The PDK used here is IHP SG13G2 with a modified .lib file: the timing, capacitance and power values were changed, while the .lef, .gds and wire RC files are unchanged. All results below are for the modified .lib, and differ from what the original PDK gives.

===== config.mk =====
export PLATFORM = ihp-sg13g2
export DESIGN_NAME = axis_frame_gen
export DESIGN_NICKNAME = d
export VERILOG_FILES = /design/src/rtl/axis_frame_gen.sv
export SDC_FILE = /design/constraint.sdc
export NUM_CORES = 1
export LEC_CHECK = 0
export BUFFER_PORTS_ARGS = -buffer_cell sg13g2_buf_2
export CORE_AREA = 25 25 195 198
export CTS_CLUSTER_SIZE = 6
export DETAILED_ROUTE_END_ITERATION = 10
export DIE_AREA = 0 0 220 223
export HOLD_SLACK_MARGIN = 0.15
export LIB_FILES = /design/modified/sg13g2_stdcell_typ_1p20V_25C.lib
export PLACE_DENSITY = 0.76
export SLEW_MARGIN = 20
export SYNTH_ARGS = -nofsm -noshare
export SYNTH_HDL_FRONTEND = slang
export SYNTH_SLANG_ARGS = --single-unit

===== constraint.sdc =====
create_clock -name aclk -period 2.75 [get_ports aclk]
set_clock_uncertainty 0.15 [all_clocks]
set_input_delay 0.825 -clock aclk [delete_from_list [all_inputs] [get_ports aclk]]
set_output_delay 0.825 -clock aclk [all_outputs]
set_load 0.01 [all_outputs]

===== src/rtl/axis_frame_gen.sv =====
// AXI-Stream ramp-frame source: every pixel byte carries the pixel's x index,
// with row/frame boundaries flagged on tuser (SOF/EOF/SOL/EOL) and tlast.
module axis_frame_gen #(
  parameter int SIZE_WIDTH = 13,
  parameter int GAP_WIDTH  = 16
) (
  input  logic                  aclk,
  input  logic                  aclk_reset,
  input  logic                  aclk_start,
  input  logic [2:0]            aclk_pixel_width,
  input  logic [SIZE_WIDTH-1:0] aclk_x_size,
  input  logic [SIZE_WIDTH-1:0] aclk_y_size,
  input  logic [GAP_WIDTH-1:0]  aclk_row_gap,
  input  logic                  aclk_tready,
  output logic                  aclk_tvalid,
  output logic [63:0]           aclk_tdata,
  output logic [3:0]            aclk_tuser,
  output logic                  aclk_tlast,
  output logic                  aclk_busy,
  output logic                  aclk_frame_done,
  output logic                  aclk_cfg_err
);
  localparam int BEAT_W = SIZE_WIDTH + 1;
  localparam int BYTE_W = SIZE_WIDTH + 4;
  localparam int ROWB_W = SIZE_WIDTH + 3;

  typedef enum logic [1:0] {IDLE, GAP, ROW} state_t;
  state_t state, state_nxt;

  logic [1:0]            pw_log2_in, pw_log2_q;
  logic                  pw_legal;
  logic [SIZE_WIDTH-1:0] x_size_q, y_size_q, row_cnt;
  logic [GAP_WIDTH-1:0]  row_gap_q, gap_cnt;
  logic [BEAT_W-1:0]     beats_in, beats_q, beat_cnt;
  logic [ROWB_W-1:0]     row_bytes, row_bytes_rnd;
  logic                  start_ok, start_bad, fire;
  logic                  first_beat, last_beat, last_row;
  logic                  frame_done_q, cfg_err_q;
  logic [63:0]           ramp_data;

  // An 8-byte pixel cannot be written in 3 bits, so width code 0 stands for 8.
  always_comb begin
    pw_legal   = 1'b1;
    pw_log2_in = 2'd0;
    case (aclk_pixel_width)
      3'd1:    pw_log2_in = 2'd0;
      3'd2:    pw_log2_in = 2'd1;
      3'd4:    pw_log2_in = 2'd2;
      3'd0:    pw_log2_in = 2'd3;
      default: pw_legal   = 1'b0;
    endcase
  end

  assign row_bytes     = ROWB_W'(aclk_x_size) << pw_log2_in;
  assign row_bytes_rnd = row_bytes + ROWB_W'(7);
  assign beats_in      = BEAT_W'(row_bytes_rnd >> 3);

  assign start_ok   = (state == IDLE) && aclk_start && pw_legal &&
                      (aclk_x_size != '0) && (aclk_y_size != '0);
  assign start_bad  = (state == IDLE) && aclk_start && !start_ok;
  assign fire       = (state == ROW) && aclk_tready;
  assign first_beat = (beat_cnt == '0);
  assign last_beat  = (beat_cnt == beats_q - BEAT_W'(1));
  assign last_row   = (row_cnt == y_size_q - SIZE_WIDTH'(1));

  for (genvar k = 0; k < 8; k++) begin : g_byte
    logic [BYTE_W-1:0] byte_idx, pix_idx;
    assign byte_idx = {beat_cnt, 3'(k)};
    assign pix_idx  = byte_idx >> pw_log2_q;
    assign ramp_data[8*k +: 8] = (pix_idx < BYTE_W'(x_size_q)) ? pix_idx[7:0] : 8'h00;
  end

  always_comb begin
    state_nxt   = state;
    aclk_tvalid = 1'b0;
    aclk_tdata  = '0;
    aclk_tuser  = '0;
    aclk_tlast  = 1'b0;
    case (state)
      IDLE: if (start_ok) state_nxt = GAP;
      GAP:  if (gap_cnt == '0) state_nxt = ROW;
      ROW: begin
        aclk_tvalid   = 1'b1;
        aclk_tdata    = ramp_data;
        aclk_tuser[0] = first_beat && (row_cnt == '0);
        aclk_tuser[2] = first_beat && (row_cnt != '0);
        aclk_tuser[1] = last_beat && last_row;
        aclk_tuser[3] = last_beat && !last_row;
        aclk_tlast    = last_beat;
        // A zero gap skips GAP entirely so rows run back to back.
        if (fire && last_beat) begin
          if (last_row)              state_nxt = IDLE;
          else if (row_gap_q == '0)  state_nxt = ROW;
          else                       state_nxt = GAP;
        end
      end
      default: state_nxt = IDLE;
    endcase
  end

  assign aclk_busy       = (state != IDLE);
  assign aclk_frame_done = frame_done_q;
  assign aclk_cfg_err    = cfg_err_q;

  // The first GAP also spends the start cycle, later gaps reload with row_gap-1.
  always_ff @(posedge aclk) begin
    if (aclk_reset) begin
      state        <= IDLE;
      pw_log2_q    <= '0;
      x_size_q     <= '0;
      y_size_q     <= '0;
      row_gap_q    <= '0;
      beats_q      <= '0;
      gap_cnt      <= '0;
      beat_cnt     <= '0;
      row_cnt      <= '0;
      frame_done_q <= 1'b0;
      cfg_err_q    <= 1'b0;
    end else begin
      state        <= state_nxt;
      frame_done_q <= fire && last_beat && last_row;
      cfg_err_q    <= start_bad;
      if (start_ok) begin
        pw_log2_q <= pw_log2_in;
        x_size_q  <= aclk_x_size;
        y_size_q  <= aclk_y_size;
        row_gap_q <= aclk_row_gap;
        beats_q   <= beats_in;
        gap_cnt   <= aclk_row_gap;
        beat_cnt  <= '0;
        row_cnt   <= '0;
      end else if ((state == GAP) && (gap_cnt != '0)) begin
        gap_cnt <= gap_cnt - GAP_WIDTH'(1);
      end else if (fire) begin
        if (last_beat) begin
          beat_cnt <= '0;
          row_cnt  <= row_cnt + SIZE_WIDTH'(1);
          gap_cnt  <= row_gap_q - GAP_WIDTH'(1);
        end else begin
          beat_cnt <= beat_cnt + BEAT_W'(1);
        end
      end
    end
  end

endmodule


===== ihp-sg13g2_excerpts/config.mk =====
# Excerpt of ihp-sg13g2/config.mk
# A value set with ?= is a default, which the design's own settings replace.
export DONT_USE_CELLS += \
sg13g2_lgcp_1 \
sg13g2_sighold \
sg13g2_slgcp_1 \
sg13g2_dfrbp_2
export CORE_MARGIN ?= 17.5
export PLACE_DENSITY ?= 0.65
export MIN_ROUTING_LAYER    ?= Metal2
export MAX_ROUTING_LAYER    ?= Metal5

===== ihp-sg13g2_excerpts/tech.lef =====
# Excerpt of ihp-sg13g2/lef/sg13g2_tech.lef
LAYER Metal2
  TYPE ROUTING ;
  DIRECTION VERTICAL ;
  PITCH 0.48 ;
  WIDTH 0.20 ;
END Metal2
LAYER Metal3
  TYPE ROUTING ;
  DIRECTION HORIZONTAL ;
  PITCH 0.42 ;
  WIDTH 0.20 ;
END Metal3
LAYER Metal4
  TYPE ROUTING ;
  DIRECTION VERTICAL ;
  PITCH 0.48 ;
  WIDTH 0.20 ;
END Metal4
LAYER Metal5
  TYPE ROUTING ;
  DIRECTION HORIZONTAL ;
  PITCH 0.42 ;
  WIDTH 0.20 ;
END Metal5
# Excerpt of ihp-sg13g2/lef/sg13g2_stdcell.lef
SITE CoreSite
  CLASS CORE ;
  SIZE 0.48 BY 3.78 ;
END CoreSite

===== ihp-sg13g2_excerpts/setRC.tcl =====
# Excerpt of ihp-sg13g2/setRC.tcl
# Resistance in kohm and capacitance in pF, per um of wire. Final timing uses extracted values instead.
set_layer_rc -layer Metal2 -resistance 2.53519E-03 -capacitance 1.69121E-04
set_layer_rc -layer Metal3 -resistance 1.54329E-03 -capacitance 1.82832E-04
set_layer_rc -layer Metal4 -resistance 6.31424E-04 -capacitance 1.66454E-04
set_layer_rc -layer Metal5 -resistance 6.84051E-04 -capacitance 8.57431E-05
set_wire_rc -signal -resistance 2.07259E-03 -capacitance 1.73072E-04
set_wire_rc -clock -resistance 2.48603E-03 -capacitance 1.44812E-04

===== ihp-sg13g2_excerpts/modified/cells.lib =====
/* modified .lib (not the original values) */
/* An excerpt, not the whole library; the values are the modified ones that the flow read. Cells:
   for some kinds of gate, the type with the most total area after synthesis of run 1. Some cells of
   the worst setup path after synthesis of run 1 are included. Delay tables are given for some arcs
   of that path, cut to the rows and columns near its slews and loads. Of an arc's conditions, only
   those that set its delay on the path are kept. Further tables are examples, with their first few
   index points only. Everything else is left out. */
/* /design/modified/sg13g2_stdcell_typ_1p20V_25C.lib (modified) */
library (sg13g2_stdcell_typ_1p20V_25C) {
  delay_model : table_lookup;
  capacitive_load_unit (1,pf);
  leakage_power_unit : "1pW";
  time_unit : "1ns";
  voltage_unit : "1V";
  input_threshold_pct_fall : 50;
  input_threshold_pct_rise : 50;
  nom_voltage : 1.2;
  output_threshold_pct_fall : 50;
  output_threshold_pct_rise : 50;
  slew_lower_threshold_pct_fall : 20;
  slew_lower_threshold_pct_rise : 20;
  slew_upper_threshold_pct_fall : 80;
  slew_upper_threshold_pct_rise : 80;
  power_lut_template (POWER_7x7ds1) {
    variable_1 : input_transition_time;
    variable_2 : total_output_net_capacitance;
  }
  lu_table_template (TIMING_DELAY_7x7ds1) {
    variable_1 : input_net_transition;
    variable_2 : total_output_net_capacitance;
  }
  power_lut_template (passive_POWER_7x1ds1) {
    variable_1 : input_transition_time;
  }
  cell (sg13g2_a21oi_1) {
    area : 9.072;
    cell_leakage_power : 76.6996;
    pin (Y) {
      direction : "output";
      function : "!((A1*A2)+B1)";
      timing () {
        related_pin : "A1";
        timing_sense : negative_unate;
        timing_type : combinational;
        cell_rise (TIMING_DELAY_7x7ds1) {
          index_1 ("0.0186, 0.0966, 0.174");
          index_2 ("0.001, 0.0234");
          values ( \
            "0.050663, 0.192999", \
            "0.0784596, 0.228055", \
            "0.0936755, 0.257528" \
          );
        }
      }
    }
    pin (A1) {
      direction : "input";
      capacitance : 0.00232072;
    }
    pin (A2) {
      direction : "input";
      capacitance : 0.00234811;
    }
    pin (B1) {
      direction : "input";
      capacitance : 0.00221628;
    }
  }
  cell (sg13g2_and2_1) {
    area : 9.072;
    cell_leakage_power : 79.8138;
    pin (X) {
      direction : "output";
      function : "(A*B)";
      timing () {
        related_pin : "A";
        timing_sense : positive_unate;
        timing_type : combinational;
        cell_rise (TIMING_DELAY_7x7ds1) {
          index_1 ("0.0186, 0.0966, 0.174");
          index_2 ("0.001, 0.0234, 0.039");
          values ( \
            "0.0556899, 0.113469, 0.150179", \
            "0.0827292, 0.141326, 0.177972", \
            "0.100473, 0.159764, 0.1966" \
          );
        }
      }
    }
    pin (A) {
      direction : "input";
      capacitance : 0.00241543;
    }
    pin (B) {
      direction : "input";
      capacitance : 0.00240931;
    }
  }
  cell (sg13g2_buf_1) {
    area : 7.2576;
    cell_leakage_power : 78.3251;
    pin (X) {
      direction : "output";
      function : "A";
      timing () {
        related_pin : "A";
        timing_sense : positive_unate;
        timing_type : combinational;
        cell_fall (TIMING_DELAY_7x7ds1) {
          index_1 ("0.0186, 0.0966");
          index_2 ("0.001, 0.0234");
          values ( \
            "0.0505904, 0.103575", \
            "0.082062, 0.136451" \
          );
        }
      }
    }
    pin (A) {
      direction : "input";
      capacitance : 0.00149384;
    }
  }
  cell (sg13g2_dfrbpq_1) {
    area : 48.9888;
    cell_leakage_power : 306.31;
    pin (Q) {
      direction : "output";
      function : "IQ";
      timing () {
        related_pin : "CLK";
        timing_sense : non_unate;
        timing_type : rising_edge;
        cell_rise (TIMING_DELAY_7x7ds1) {
          index_1 ("0.0186, 0.0966, 0.174");
          index_2 ("0.001, 0.0234");
          values ( \
            "0.0984766, 0.13958", \
            "0.122146, 0.163612", \
            "0.138318, 0.179707" \
          );
        }
      }
    }
    pin (CLK) {
      direction : "input";
      capacitance : 0.00229883;
      internal_power () {
        rise_power (passive_POWER_7x1ds1) {
          index_1 ("0.0186, 0.0966");
          values ( \
            "0.0114887, 0.0110869" \
          );
        }
      }
    }
    pin (D) {
      direction : "input";
      capacitance : 0.00117828;
    }
    pin (RESET_B) {
      direction : "input";
      capacitance : 0.00422193;
    }
    ff (IQ,IQN) {
      clear : "RESET_B'";
      clocked_on : "CLK";
      next_state : "D";
    }
  }
  cell (sg13g2_inv_1) {
    area : 5.4432;
    cell_leakage_power : 37.8019;
    pin (Y) {
      direction : "output";
      function : "!(A)";
      timing () {
        related_pin : "A";
        timing_sense : negative_unate;
        timing_type : combinational;
        cell_rise (TIMING_DELAY_7x7ds1) {
          index_1 ("0.0186, 0.0966");
          index_2 ("0.001, 0.0234");
          values ( \
            "0.0207703, 0.0857459", \
            "0.0402317, 0.128653" \
          );
        }
      }
    }
    pin (A) {
      direction : "input";
      capacitance : 0.00186384;
    }
  }
  cell (sg13g2_mux4_1) {
    area : 38.1024;
    cell_leakage_power : 399.879;
    pin (X) {
      direction : "output";
      function : "(A0*(!S0*!S1))+(A1*(S0*!S1))+(A2*(!S0*S1))+(A3*(S0*S1))";
      timing () {
        related_pin : "S0";
        timing_sense : negative_unate;
        timing_type : combinational;
        when : "(A2 * !A3 * S1)";
        cell_fall (TIMING_DELAY_7x7ds1) {
          index_1 ("0.0186, 0.0966, 0.174, 0.3294");
          index_2 ("0.001, 0.0234");
          values ( \
            "0.124694, 0.176499", \
            "0.150034, 0.201748", \
            "0.166198, 0.217856", \
            "0.189983, 0.241518" \
          );
        }
      }
    }
    pin (A0) {
      direction : "input";
      capacitance : 0.0019755;
    }
    pin (A1) {
      direction : "input";
      capacitance : 0.00195942;
    }
    pin (A2) {
      direction : "input";
      capacitance : 0.00197455;
    }
    pin (A3) {
      direction : "input";
      capacitance : 0.0020184;
    }
    pin (S0) {
      direction : "input";
      capacitance : 0.00585663;
    }
    pin (S1) {
      direction : "input";
      capacitance : 0.00356282;
    }
  }
  cell (sg13g2_nand2_1) {
    area : 7.2576;
    cell_leakage_power : 84.4954;
    pin (Y) {
      direction : "output";
      function : "!(A*B)";
      timing () {
        related_pin : "A";
        timing_sense : negative_unate;
        timing_type : combinational;
        cell_fall (TIMING_DELAY_7x7ds1) {
          index_1 ("0.0186, 0.0966");
          index_2 ("0.001, 0.0234");
          values ( \
            "0.0244209, 0.100555", \
            "0.0428743, 0.134135" \
          );
        }
      }
      internal_power () {
        related_pin : "B";
        rise_power (POWER_7x7ds1) {
          index_1 ("0.0186, 0.0966, 0.174");
          index_2 ("0.001, 0.0234");
          values ( \
            "0.00262787, 0.00282663", \
            "0.00242235, 0.00264324", \
            "0.00257908, 0.00256016" \
          );
        }
      }
    }
    pin (A) {
      direction : "input";
      capacitance : 0.00199129;
    }
    pin (B) {
      direction : "input";
      capacitance : 0.0020549;
    }
  }
  cell (sg13g2_nor2_1) {
    area : 7.2576;
    cell_leakage_power : 57.2172;
    pin (Y) {
      direction : "output";
      function : "!(A+B)";
      internal_power () {
        related_pin : "B";
        rise_power (POWER_7x7ds1) {
          index_1 ("0.0186, 0.0966");
          index_2 ("0.001, 0.0234, 0.039");
          values ( \
            "0.0025335, 0.00300736, 0.0030102", \
            "0.00243888, 0.00272008, 0.00276036" \
          );
        }
      }
    }
    pin (A) {
      direction : "input";
      capacitance : 0.00243254;
    }
    pin (B) {
      direction : "input";
      capacitance : 0.00233525;
    }
  }
  cell (sg13g2_nor3_1) {
    area : 9.072;
    pin (Y) {
      direction : "output";
      function : "!(A+B+C)";
      timing () {
        related_pin : "C";
        timing_sense : negative_unate;
        timing_type : combinational;
        cell_rise (TIMING_DELAY_7x7ds1) {
          index_1 ("0.0186, 0.0966, 0.174");
          index_2 ("0.001, 0.0234");
          values ( \
            "0.0538706, 0.250785", \
            "0.0783294, 0.279614", \
            "0.0944697, 0.309334" \
          );
        }
      }
    }
    pin (A) {
      direction : "input";
      capacitance : 0.00240878;
    }
    pin (B) {
      direction : "input";
      capacitance : 0.00241781;
    }
    pin (C) {
      direction : "input";
      capacitance : 0.00231901;
    }
  }
  cell (sg13g2_o21ai_1) {
    area : 9.072;
    cell_leakage_power : 69.652;
    pin (Y) {
      direction : "output";
      function : "!((A1+A2)*B1)";
      timing () {
        related_pin : "A2";
        timing_sense : negative_unate;
        timing_type : combinational;
        cell_fall (TIMING_DELAY_7x7ds1) {
          index_1 ("0.0186, 0.0966, 0.174");
          index_2 ("0.001, 0.0234");
          values ( \
            "0.0247731, 0.084214", \
            "0.0394163, 0.106307", \
            "0.0474209, 0.124521" \
          );
        }
      }
    }
    pin (A1) {
      direction : "input";
      capacitance : 0.0030344;
    }
    pin (A2) {
      direction : "input";
      capacitance : 0.00300654;
    }
    pin (B1) {
      direction : "input";
      capacitance : 0.00288867;
    }
  }
  cell (sg13g2_or3_1) {
    area : 12.7008;
    cell_leakage_power : 107.292;
    pin (X) {
      direction : "output";
      function : "(A+B+C)";
      timing () {
        related_pin : "A";
        timing_sense : positive_unate;
        timing_type : combinational;
        cell_rise (TIMING_DELAY_7x7ds1) {
          index_1 ("0.0186, 0.0966, 0.174");
          index_2 ("0.001, 0.0234, 0.039");
          values ( \
            "0.0613286, 0.125587, 0.167112", \
            "0.10017, 0.164803, 0.20629", \
            "0.126577, 0.192248, 0.233698" \
          );
        }
      }
    }
    pin (A) {
      direction : "input";
      capacitance : 0.00181596;
    }
    pin (B) {
      direction : "input";
      capacitance : 0.00176934;
    }
    pin (C) {
      direction : "input";
      capacitance : 0.00168216;
    }
  }
  cell (sg13g2_tiehi) {
    area : 7.2576;
    cell_leakage_power : 31.3557;
    pin (L_HI) {
      direction : "output";
      function : "1";
    }
  }
  cell (sg13g2_xnor2_1) {
    area : 14.5152;
    cell_leakage_power : 157.761;
    pin (Y) {
      direction : "output";
      function : "!(A^B)";
      timing () {
        related_pin : "A";
        timing_sense : non_unate;
        timing_type : combinational;
        cell_rise (TIMING_DELAY_7x7ds1) {
          index_1 ("0.0186, 0.0966, 0.174");
          index_2 ("0.001, 0.0234, 0.039");
          values ( \
            "0.0522203, 0.178958, 0.265293", \
            "0.0786603, 0.20984, 0.296524", \
            "0.0950853, 0.236512, 0.323945" \
          );
        }
      }
    }
    pin (A) {
      direction : "input";
      capacitance : 0.00382282;
    }
    pin (B) {
      direction : "input";
      capacitance : 0.00346005;
    }
  }
}

# results with the modified .lib
# After elaboration in Yosys (flattened, before gate mapping)
# Cells that the tools add are included.
# word_totals
reg_bits	104
word_cells	105
ram_bits	0
latchBits	0
mem_bits_ro	0
mem_count	0
output_inout_bits	73
# op_classes
n_lt_le_gt_ge	8
bitwise_logic	1
n_eq_ne	10
multipliers	0
n_shift	9
div	0
reduce_logical	34
muxes	25
add_sub_neg	7
# op_table
cell	n
17-bit by 13-bit < comparator with 1-bit output	8
17-bit by 2-bit right shift with 17-bit output	8
16-bit two-way mux	4
64-bit two-way mux	1
8-bit two-way mux	8
13-bit nonzero test	3
16-bit zero test	2
16-bit by 1-bit subtractor with 16-bit output (second input constant)	2
16-bit by 3-bit adder with 16-bit output (second input constant)	1
16-bit nonzero test	1
13-bit by 2-bit left shift with 16-bit output	1
14-bit by 1-bit adder with 14-bit output (second input constant)	1
14-bit == test	1
14-bit zero test	1
14-bit two-way mux	1
13-bit by 1-bit subtractor with 14-bit output (second input constant)	1
13-bit by 1-bit adder with 13-bit output (second input constant)	1
13-bit == test	1
1-bit logical AND	13
13-bit zero test	1
13-bit by 1-bit subtractor with 13-bit output (second input constant)	1
2-bit one-hot mux with 3 select lines	2
2-bit two-way mux	5
3-bit AND reduction	2
other kinds (18)	24

# Longest topological paths before layout
# Gate-level depths: netlist of run 1.
# logic_depth
word_depth	8
mapped_depth	13
ltp_nobuf	8

# Worst setup path before layout of run 1
# No wires, ideal clock.
# synth_timing
path_kind	reg2out
startpoint	reg pw_log2_q[0]
endpoint	out aclk_tdata[41]
slack_ps	384
required_ps	1775
stages_incl_launch_ff	14
t_arrival_ps	1391
path_buffers	5
path_cell_list	dfrbpq_1 -> buf_2 -> buf_2 -> mux4_1 -> a22oi_1 -> o21ai_1 -> a21oi_1 -> a21oi_1 -> a221oi_1 -> buf_2 -> nand2_1 -> buf_1 -> nor3_1 -> buf_1
# synth_between
elab_chain_len	4
# synth_rtl
element	line	rtl
start, declared	30	logic [1:0] pw_log2_in, pw_log2_q;
start signal, assigned	124	pw_log2_q <= pw_log2_in;
17-bit by 2-bit right shift with 17-bit output *	69	assign pix_idx = byte_idx >> pw_log2_q;
17-bit by 13-bit < comparator with 1-bit output	70	assign ramp_data[8*k +: 8] = (pix_idx < BYTE_W'(x_size_q)) ? pix_idx[7:0] : 8'h00;
8-bit two-way mux *	70	
64-bit two-way mux *	79	case (state)
end, declared	16	output logic [63:0] aclk_tdata,
# Mark *: on every way between the ends. The rest lies on a longest branch, timed or not.

# Worst setup path after layout of run 1
# layout_timing
startpoint	reg pw_log2_q[0]
endpoint	out aclk_tdata[13]
# The elaborated chain is that of the path after synthesis.

# The excerpt's cells in the synthesized netlist of run 1
# synth_cells_by_type
cell_type	n	area_um2
dfrbpq_1	104	5094.8
nand2_1	154	1117.7
nor2_1	140	1016.1
a21oi_1	110	997.9
buf_1	109	791.1
o21ai_1	75	680.4
mux4_1	17	647.7
xnor2_1	43	624.2
nor3_1	29	263.1
and2_1	28	254.0
inv_1	36	196.0
or3_1	8	101.6
tiehi	1	7.3
other types (25)	312	3907.5
all cells	1166	15699.3

# Slew, load and delay along the worst setup path after synthesis of run 1
# No wires, ideal clock.
# synth_path_start
path_kind	reg2out
launch_clk_at_ns	0.0000
# synth_path_arcs
cell_type	arc	edge_in_out	input_slew_ns	load_pF	arc_delay_ns	t_out_ns
dfrbpq_1	CLK -> Q	rise -> rise	0.0000	0.0018	0.0942	0.0942
buf_2	A -> X	rise -> rise	0.0126	0.0244	0.0855	0.1797
buf_2	A -> X	rise -> rise	0.0580	0.0573	0.1540	0.3337
mux4_1	S0 -> X	rise -> fall	0.1204	0.0066	0.1679	0.5016
a22oi_1	A2 -> Y	fall -> rise	0.0320	0.0032	0.0857	0.5873
o21ai_1	A2 -> Y	rise -> fall	0.0740	0.0043	0.0447	0.6320
a21oi_1	A1 -> Y	fall -> rise	0.0302	0.0023	0.0629	0.6949
a21oi_1	B1 -> Y	rise -> fall	0.0525	0.0023	0.0381	0.7331
a221oi_1	B2 -> Y	fall -> rise	0.0390	0.0018	0.1314	0.8645
buf_2	A -> X	rise -> rise	0.1004	0.0162	0.1136	0.9780
nand2_1	A -> Y	rise -> fall	0.0453	0.0015	0.0325	1.0105
buf_1	A -> X	fall -> fall	0.0217	0.0184	0.0930	1.1034
nor3_1	C -> Y	fall -> rise	0.0625	0.0115	0.1612	1.2647
buf_1	A -> X	rise -> rise	0.1803	0.0100	0.1266	1.3913
# synth_path_end
t_arrival_ns	1.3913
required_ns	1.7750
slack_ns	0.3837

# results with the modified .lib
==> results of run 1 <==
-- area by class of cell --
type                       instances  area (sq um)  share of cell area [%]
multi-input combinational        871          8960                    47.1
sequential                       104          5100                    26.8
timing repair buffer             297          3160                    16.6
clock buffer                      25           865                    4.55
tie                              104           755                    3.96
inverter                          36           196                    1.03
-- what timing repair did --
item                                    in CTS  in global routing
hold buffers                                84                  0
gates resized for setup                      2                 13
setup buffers                                0                  7
endpoints found under the setup margin       8                 65
pin swaps                                    0                  7
hold endpoints to repair                    84                  0
-- Yosys cell counts, types with 5 or more instances --
cell,number
mux4_1,17
or2_1,11
mux2_1,22
buf_4,12
a21o_1,14
and2_1,28
or3_1,8
xor2_1,25
buf_2,22
nand3_1,25
xnor2_1,43
or4_1,5
nor2_2,6
and4_1,7
a22oi_1,18
nor2b_1,19
nand2_1,154
a21oi_1,110
nor2_1,140
o21ai_1,75
and3_1,15
nand4_1,22
buf_1,109
buf_8,9
inv_1,36
nand3b_1,6
dfrbpq_1,104
nor4_1,28
nand2b_1,22
a221oi_1,14
nor3_1,29
-- sequential cells by signal, indices dropped and copies added (netlist names) --
signal           cells
gap_cnt             16
row_cnt             13
row_gap_q           16
state                2
beats_q             13
pw_log2_q            2
aclk_cfg_err         1
x_size_q            13
y_size_q            13
beat_cnt            14
aclk_frame_done      1
-- metrics by stage --
stage / instances / setup TNS (ns) / utilization, % / setup WS (ns) / instance area [sq um]
final: 1437 / 0 / 66.1 / 0.119 / 19000
after global routing: 1437 / -0.0275 / 66.1 / -0.00892 / 19000
after detailed placement: 1321 / 0 / 57.9 / 0.234 / 16700
after CTS: 1430 / 0 / 65.7 / 0.0148 / 18900
after global placement: 1321 / 0 / 57.9 / 0.313 / 16700
after floorplan: 1269 / 0 / - / 0.384 / 16400
-- critical path, cell delays in order, from the launching register on --
cell      delay [ns]
dfrbpq_2        0.16
buf_8           0.09
mux4_1          0.16
xnor2_1         0.13
nand4_1         0.12
nor4_2          0.18
and4_2          0.22
nand4_1         0.09
nand3_1         0.04
buf_2           0.10
nor2_1          0.04
buf_2           0.09
-- cell families (layout without fill, tap and decap cells) --
| family | count (synthesis) | in the layout | synth area share (%) |
|---|---|---|---|
| AND/OR/NAND/NOR | 531 | 531 | 29.4 |
| AO/OA/AOI/OAI | 233 | 233 | 14.5 |
| buffers and inverters | 190 | 358 | 10.6 |
| flip-flops | 104 | 104 | 32.5 |
| XOR/XNOR | 68 | 68 | 6.29 |
| multiplexers | 39 | 39 | 6.67 |
| other | 1 | 104 | 0.0462 |
-- where the power goes --
part	internal [mW]	switching [mW]	total (mW)
combinational	0.448	0.404	0.852
sequential	2.26	0.0527	2.31
clock	1.03	0.378	1.40
-- routing by layer --
metal	vias up	share of wire, %
Metal1	4460	-
Metal2	4078	51
Metal3	267	45
Metal4	8	3.7
Metal5	-	0.33
-- how the worst min path moves through the flow --
stage	startpoint	to	slack [ns]
after floorplan	row_cnt[12]	row_cnt[12]	0.03
after global placement	x_size_q[12]	x_size_q[12]	0.05
after detailed placement	gap_cnt[9]	gap_cnt[9]	0.06
after CTS	beat_cnt[12]	beat_cnt[13]	0.15
after global routing	row_cnt[2]	row_cnt[2]	0.17
final	row_cnt[11]	row_cnt[11]	0.15
==> results.toml, run 1 <==
[finish]
drive_gt1_share_pct = 12.2
final_nets = 1480
layout_commonest_cell = "nand2_1"
fillers = 1511
antenna_cells = 0
layout_common_cells = "150 x nand2_1, 139 x nor2_1, 127 x buf_2"
area_growth_pct = 21.3

[outcome]
status = "complete, but fails checks"
violations = "fanout limit"

[setup_path]
worstReg2RegStart = "beats_q[0]"
crit_start = "pw_log2_q[0]"
cp-endpoint = "aclk_tdata[13]"
critPathRequiredTime_ns = 1.78
path_max_fanout = 8
r2r_end = "row_cnt[6]"
worst_setup_path_end_kind = "primary output"
worst_r2r_path_depth = 10
crit_type = "flop to primary output"
critical_path_arrival_ns = 1.66
start_kind = "flop"
reg2reg_slack_ns = 0.55

[route]
drc = 0
route.final.wire_length_um = 35800
vias_per_cell = 6.13
first_pass_iters = 4
drt-initial-drc-count = 592
metal3_length_um = 16200
antenna_left = 0
wl_per_cell_um = 24.9
wl_metal2_um = 18100
vias = 8813
metal4WireLength_um = 1320

[clocking]
clockBufferDepth = 2
clock-root-buffer = "buf_8"
cts_tree = "done"
clkTransAtPathRegs_ns = 0.03
cts.htree.levels = 4
cts.sink_count = 104
insertion_delay_ns = 0.24
cts_buffers = 17

[timing]
fmax_ghz = 0.380
hold_viol = 0
fin_crit_ns = 2.63
drv_fanout = 1
worstMarginPinSlew_ns = 0.388
drv_slew = 0
fin_crit_sh_pct = 95.7
setup_viol = 0
slew_headroom_pct = 84.5
whs_ns = 0.153

[floorplanning]
row_count = 45
die_h_um = 223
die_area_sq_mm = 0.0491
n_tap_cell = 0
die_w_um = 220
initial_core_util_pct = 54.5
coreArea_sq_mm = 0.0288
ios = 122

[yosys]
synth_warnings = 1
synth.ff_latch_count = 104
synth.yosys.seq_area_share_pct = 32.5
synthTopCellsByArea = "dfrbpq_1 32%, nand2_1 7.1%, nor2_1 6.5%, a21oi_1 6.4%, buf_1 5.0%"
postSynthCellCount = 1166
syn_area_sq_mm = 0.0157
yosysTopAreaCell = "dfrbpq_1"
synth_cell_type_count = 38
synth_top_area_share_pct = 32.5
synthFlopType = "dfrbpq_1"
postSynthAreaPerCell_sq_um = 13.5

[min_path]
holdPathStages = 3
hold_class = "flop to flop"

[pwr]
p_total_mw = 4.57
peakVddDrop_uv = 6130
p_per_area_mw_per_mm2 = 240
p_leak_nw = 431

[global_route]
antenna_found_initial = 0
metal4_usage_pct = 0.146
track_usage_pct = 9.71
gr-usage-metal3_pct = 15.9
grt_pass1_wl_um = 56200
grt_pass1_vias = 8783
overflow = 0
grt_use_metal2_pct = 23.7
grt_max_degree = 17
grt.busiest_layer = "Metal2"

[flow_run]
drv_cap = 0

[placement]
dpl.hpwl_um = 27200
place.port_buffers = 121
globalplace.congestion = 0.587
No activity file was read; power rests on OpenSTA's default activity.
==> run 2: changes to the inputs <==
Settings changed: ABC_AREA set to 1, BUFFER_PORTS_ARGS -buffer_cell sg13g2_buf_2 to not set, CORE_AREA 25 25 195 198 to 25 25 189 192, DIE_AREA 0 0 220 223 to 0 0 214 217, DONT_BUFFER_PORTS set to 1, PLACE_DENSITY 0.76 to 0.71.
# results with the modified .lib
==> run 2 against run 1 <==
  * The run still ends with fanout limit unresolved
  * Die area is 5.3% lower
  * Register-to-register slack got worse by 0.37 ns
  * Clock power is essentially flat
  * Sequential power rose by 7%
  * Critical path depth up 4
  * Synthesized cell count rose by 6.3%
  * Combinational power rose by 110%
  * Non-clock buffer count is 132 lower
  * Clock-buffer cell count unchanged
  * First-iteration DRC count shrank 38%
==> results.toml, run 2 <==
[placement]
dpl.hpwl_um = 25800
place.port_buffers = 0
globalplace.congestion = 0.610
post-place-ws_ns = 0.271

[route]
wl_metal2_um = 16900
first_pass_iters = 5
drt-initial-drc-count = 369
wl_per_cell_um = 22.7
metal4WireLength_um = 1430
route.final.wire_length_um = 33300
metal3_length_um = 15000
vias_per_cell = 5.63
vias = 8248
antenna_left = 0
drc = 0
highest_layer = "Metal4"

[clocking]
cts.htree.levels = 4
insertion_delay_ns = 0.24
cts.sink_count = 104
clock-root-buffer = "buf_8"
clkTransAtPathRegs_ns = 0.03
cts_buffers = 17
clockBufferDepth = 2
cts_tree = "done"

[timing]
drv_fanout = 1
worstMarginPinSlew_ns = 0.294
fin_crit_sh_pct = 98.2
hold_viol = 0
setup_viol = 0
setup_slack_ns = 0.0508
drv_slew = 0
slew_headroom_pct = 88.3
fmax_ghz = 0.370
fin_crit_ns = 2.70
rsz0062_at_grt = "true"
whs_ns = 0.150

[pwr]
pwr-share-seq_pct = 43.7
swShare_pct = 22.7
peakVddDrop_uv = 8010
p_switching_mw = 1.28
p_total_mw = 5.66
p_leak_nw = 393
comb_power_share_pct = 31.3
p_per_area_mw_per_mm2 = 321
p_clk_share_pct = 24.9
internal-power_mw = 4.37

[flow_run]
drv_cap = 0

[yosys]
synth_warnings = 1
postSynthCellCount = 1239
synth_top_area_share_pct = 35.0
synth.ff_latch_count = 104
syn_area_sq_mm = 0.0146
synth_cell_type_count = 33
postSynthAreaPerCell_sq_um = 11.8
synthTopCellsByArea = "dfrbpq_1 35%, nand2_1 14%, o21ai_1 11%, inv_1 8.3%, nand3_1 4.4%"
synth.yosys.seq_area_share_pct = 35.0
yosysTopAreaCell = "dfrbpq_1"
yosys-top-cells-count = "288 x nand2_1, 222 x inv_1, 176 x o21ai_1"
synthMostInstantiatedCell = "nand2_1"
synthFlopType = "dfrbpq_1"

[floorplanning]
ios = 122
initial_core_util_pct = 54.9
die_area_sq_mm = 0.0464
coreArea_sq_mm = 0.0265
row_count = 43
n_tap_cell = 0
die_w_um = 214
die_h_um = 217

[setup_path]
crit_type = "flop to primary output"
path_max_fanout = 4
crit_top_cell = "nand3_1"
start_kind = "flop"
slowest_stage = "nand3b_1"
crit_chain = "inv_4 -> nand3_1 -> nand3b_1 -> inv_2 -> nand3_1 -> inv_2 -> nand3_1 -> xnor2_1 -> xnor2_1 -> nand4_1 -> nor2_2 -> nand3_1 -> nor2_2 -> inv_2 -> nor2_2"
critical_path_arrival_ns = 1.72
cpPeakStageDelay_ns = 0.13
critPathRequiredTime_ns = 1.78
worst_setup_path_end_kind = "primary output"

[global_route]
overflow = 0
track_usage_pct = 9.37
grt_pass1_wl_um = 51000
grt_max_degree = 21
grt_pass1_vias = 7795
antenna_found_initial = 0

[finish]
drive_gt1_share_pct = 6.41
area_growth_pct = 20.9
antenna_cells = 0
final_util_pct = 66.4
layout_commonest_cell = "nand2_1"
layout_common_cells = "287 x nand2_1, 215 x inv_1, 176 x o21ai_1"
fillers = 1421
final_nets = 1509
top_regs = "gap_cnt x16, row_gap_q x16, beat_cnt x14"

[min_path]
hold_class = "flop to flop"

[outcome]
violations = "fanout limit"
status = "complete, but fails checks"
-- run 2: through the flow --
| step | cell area [sq um] | instances | TNS, ns |
|---|---|---|---|
| global route | 17600 | 1466 | -0.101 |
| detailed placement | 15000 | 1326 | 0 |
| floorplan | 15300 | 1342 | 0 |
| global placement | 15000 | 1326 | 0 |
| finish | 17600 | 1466 | 0 |
| CTS | 17400 | 1447 | 0 |
-- run 2: final timing paths --
kind	startpoint	end	slack, ns	cells after the start
setup / recovery	beats_q[0]	aclk_tuser[1]	0.05	15
hold / removal	beat_cnt[4]	beat_cnt[4]	0.15	4
setup reg to reg	beats_q[0]	row_cnt[5]	0.18	19
hold reg to reg	beat_cnt[4]	beat_cnt[4]	0.15	4
-- run 2: what timing repair did --
| item | CTS | global route |
|---|---|---|
| setup buffers | 1 | 19 |
| endpoints found under the hold margin | 88 | 0 |
| setup endpoints to repair | 1 | 69 |
| resized for setup | 0 | 24 |
| hold buffers | 95 | 0 |
| pin swaps | 1 | 14 |
-- run 2: critical path, delay by kind of cell (launching register included) --
| family | cells | cell delay, ns |
|---|---|---|
| xor gates and xnor gates | 2 | 0.22 |
| DFF | 1 | 0.12 |
| buffers and inverters | 4 | 0.16 |
| and+or+nand+nor | 9 | 0.96 |
-- run 2: area by class of cell --
class | count | area, sq um | share of cell area, %
tie cells | 104 | 755 | 4.29
multi-input cells | 820 | 7380 | 41.9
inverters | 248 | 1440 | 8.17
repair buffers | 165 | 2070 | 11.8
flip-flops and latches | 104 | 5100 | 29.0
clock buffers | 25 | 865 | 4.91
-- run 2: layer usage --
layer / vias to the layer above / global-route usage, %
Metal5: - / 0
Metal1: 4270 / -
Metal4: 0 / 0
Metal3: 260 / 15.1
Metal2: 3718 / 23.1
-- run 2: power by group through the flow --
stage	registers, mW	logic, mW	clock network, mW
floorplan	2.47	1.29	0
global placement	2.49	1.45	0
detailed placement	2.49	1.47	0
CTS	2.47	1.70	1.43
global route	2.49	1.96	1.49
finish	2.47	1.77	1.41
-- run 2: cell families after synthesis --
family | after synthesis | share of synthesized area [%]
AND/OR/NAND/NOR | 568 | 32.3
buffers and inverters | 314 | 14.6
AO/OA/AOI/OAI | 201 | 12.8
flip-flops | 104 | 35.0
XOR/XNOR | 44 | 4.38
multiplexers | 7 | 0.871
other | 1 | 0.0498
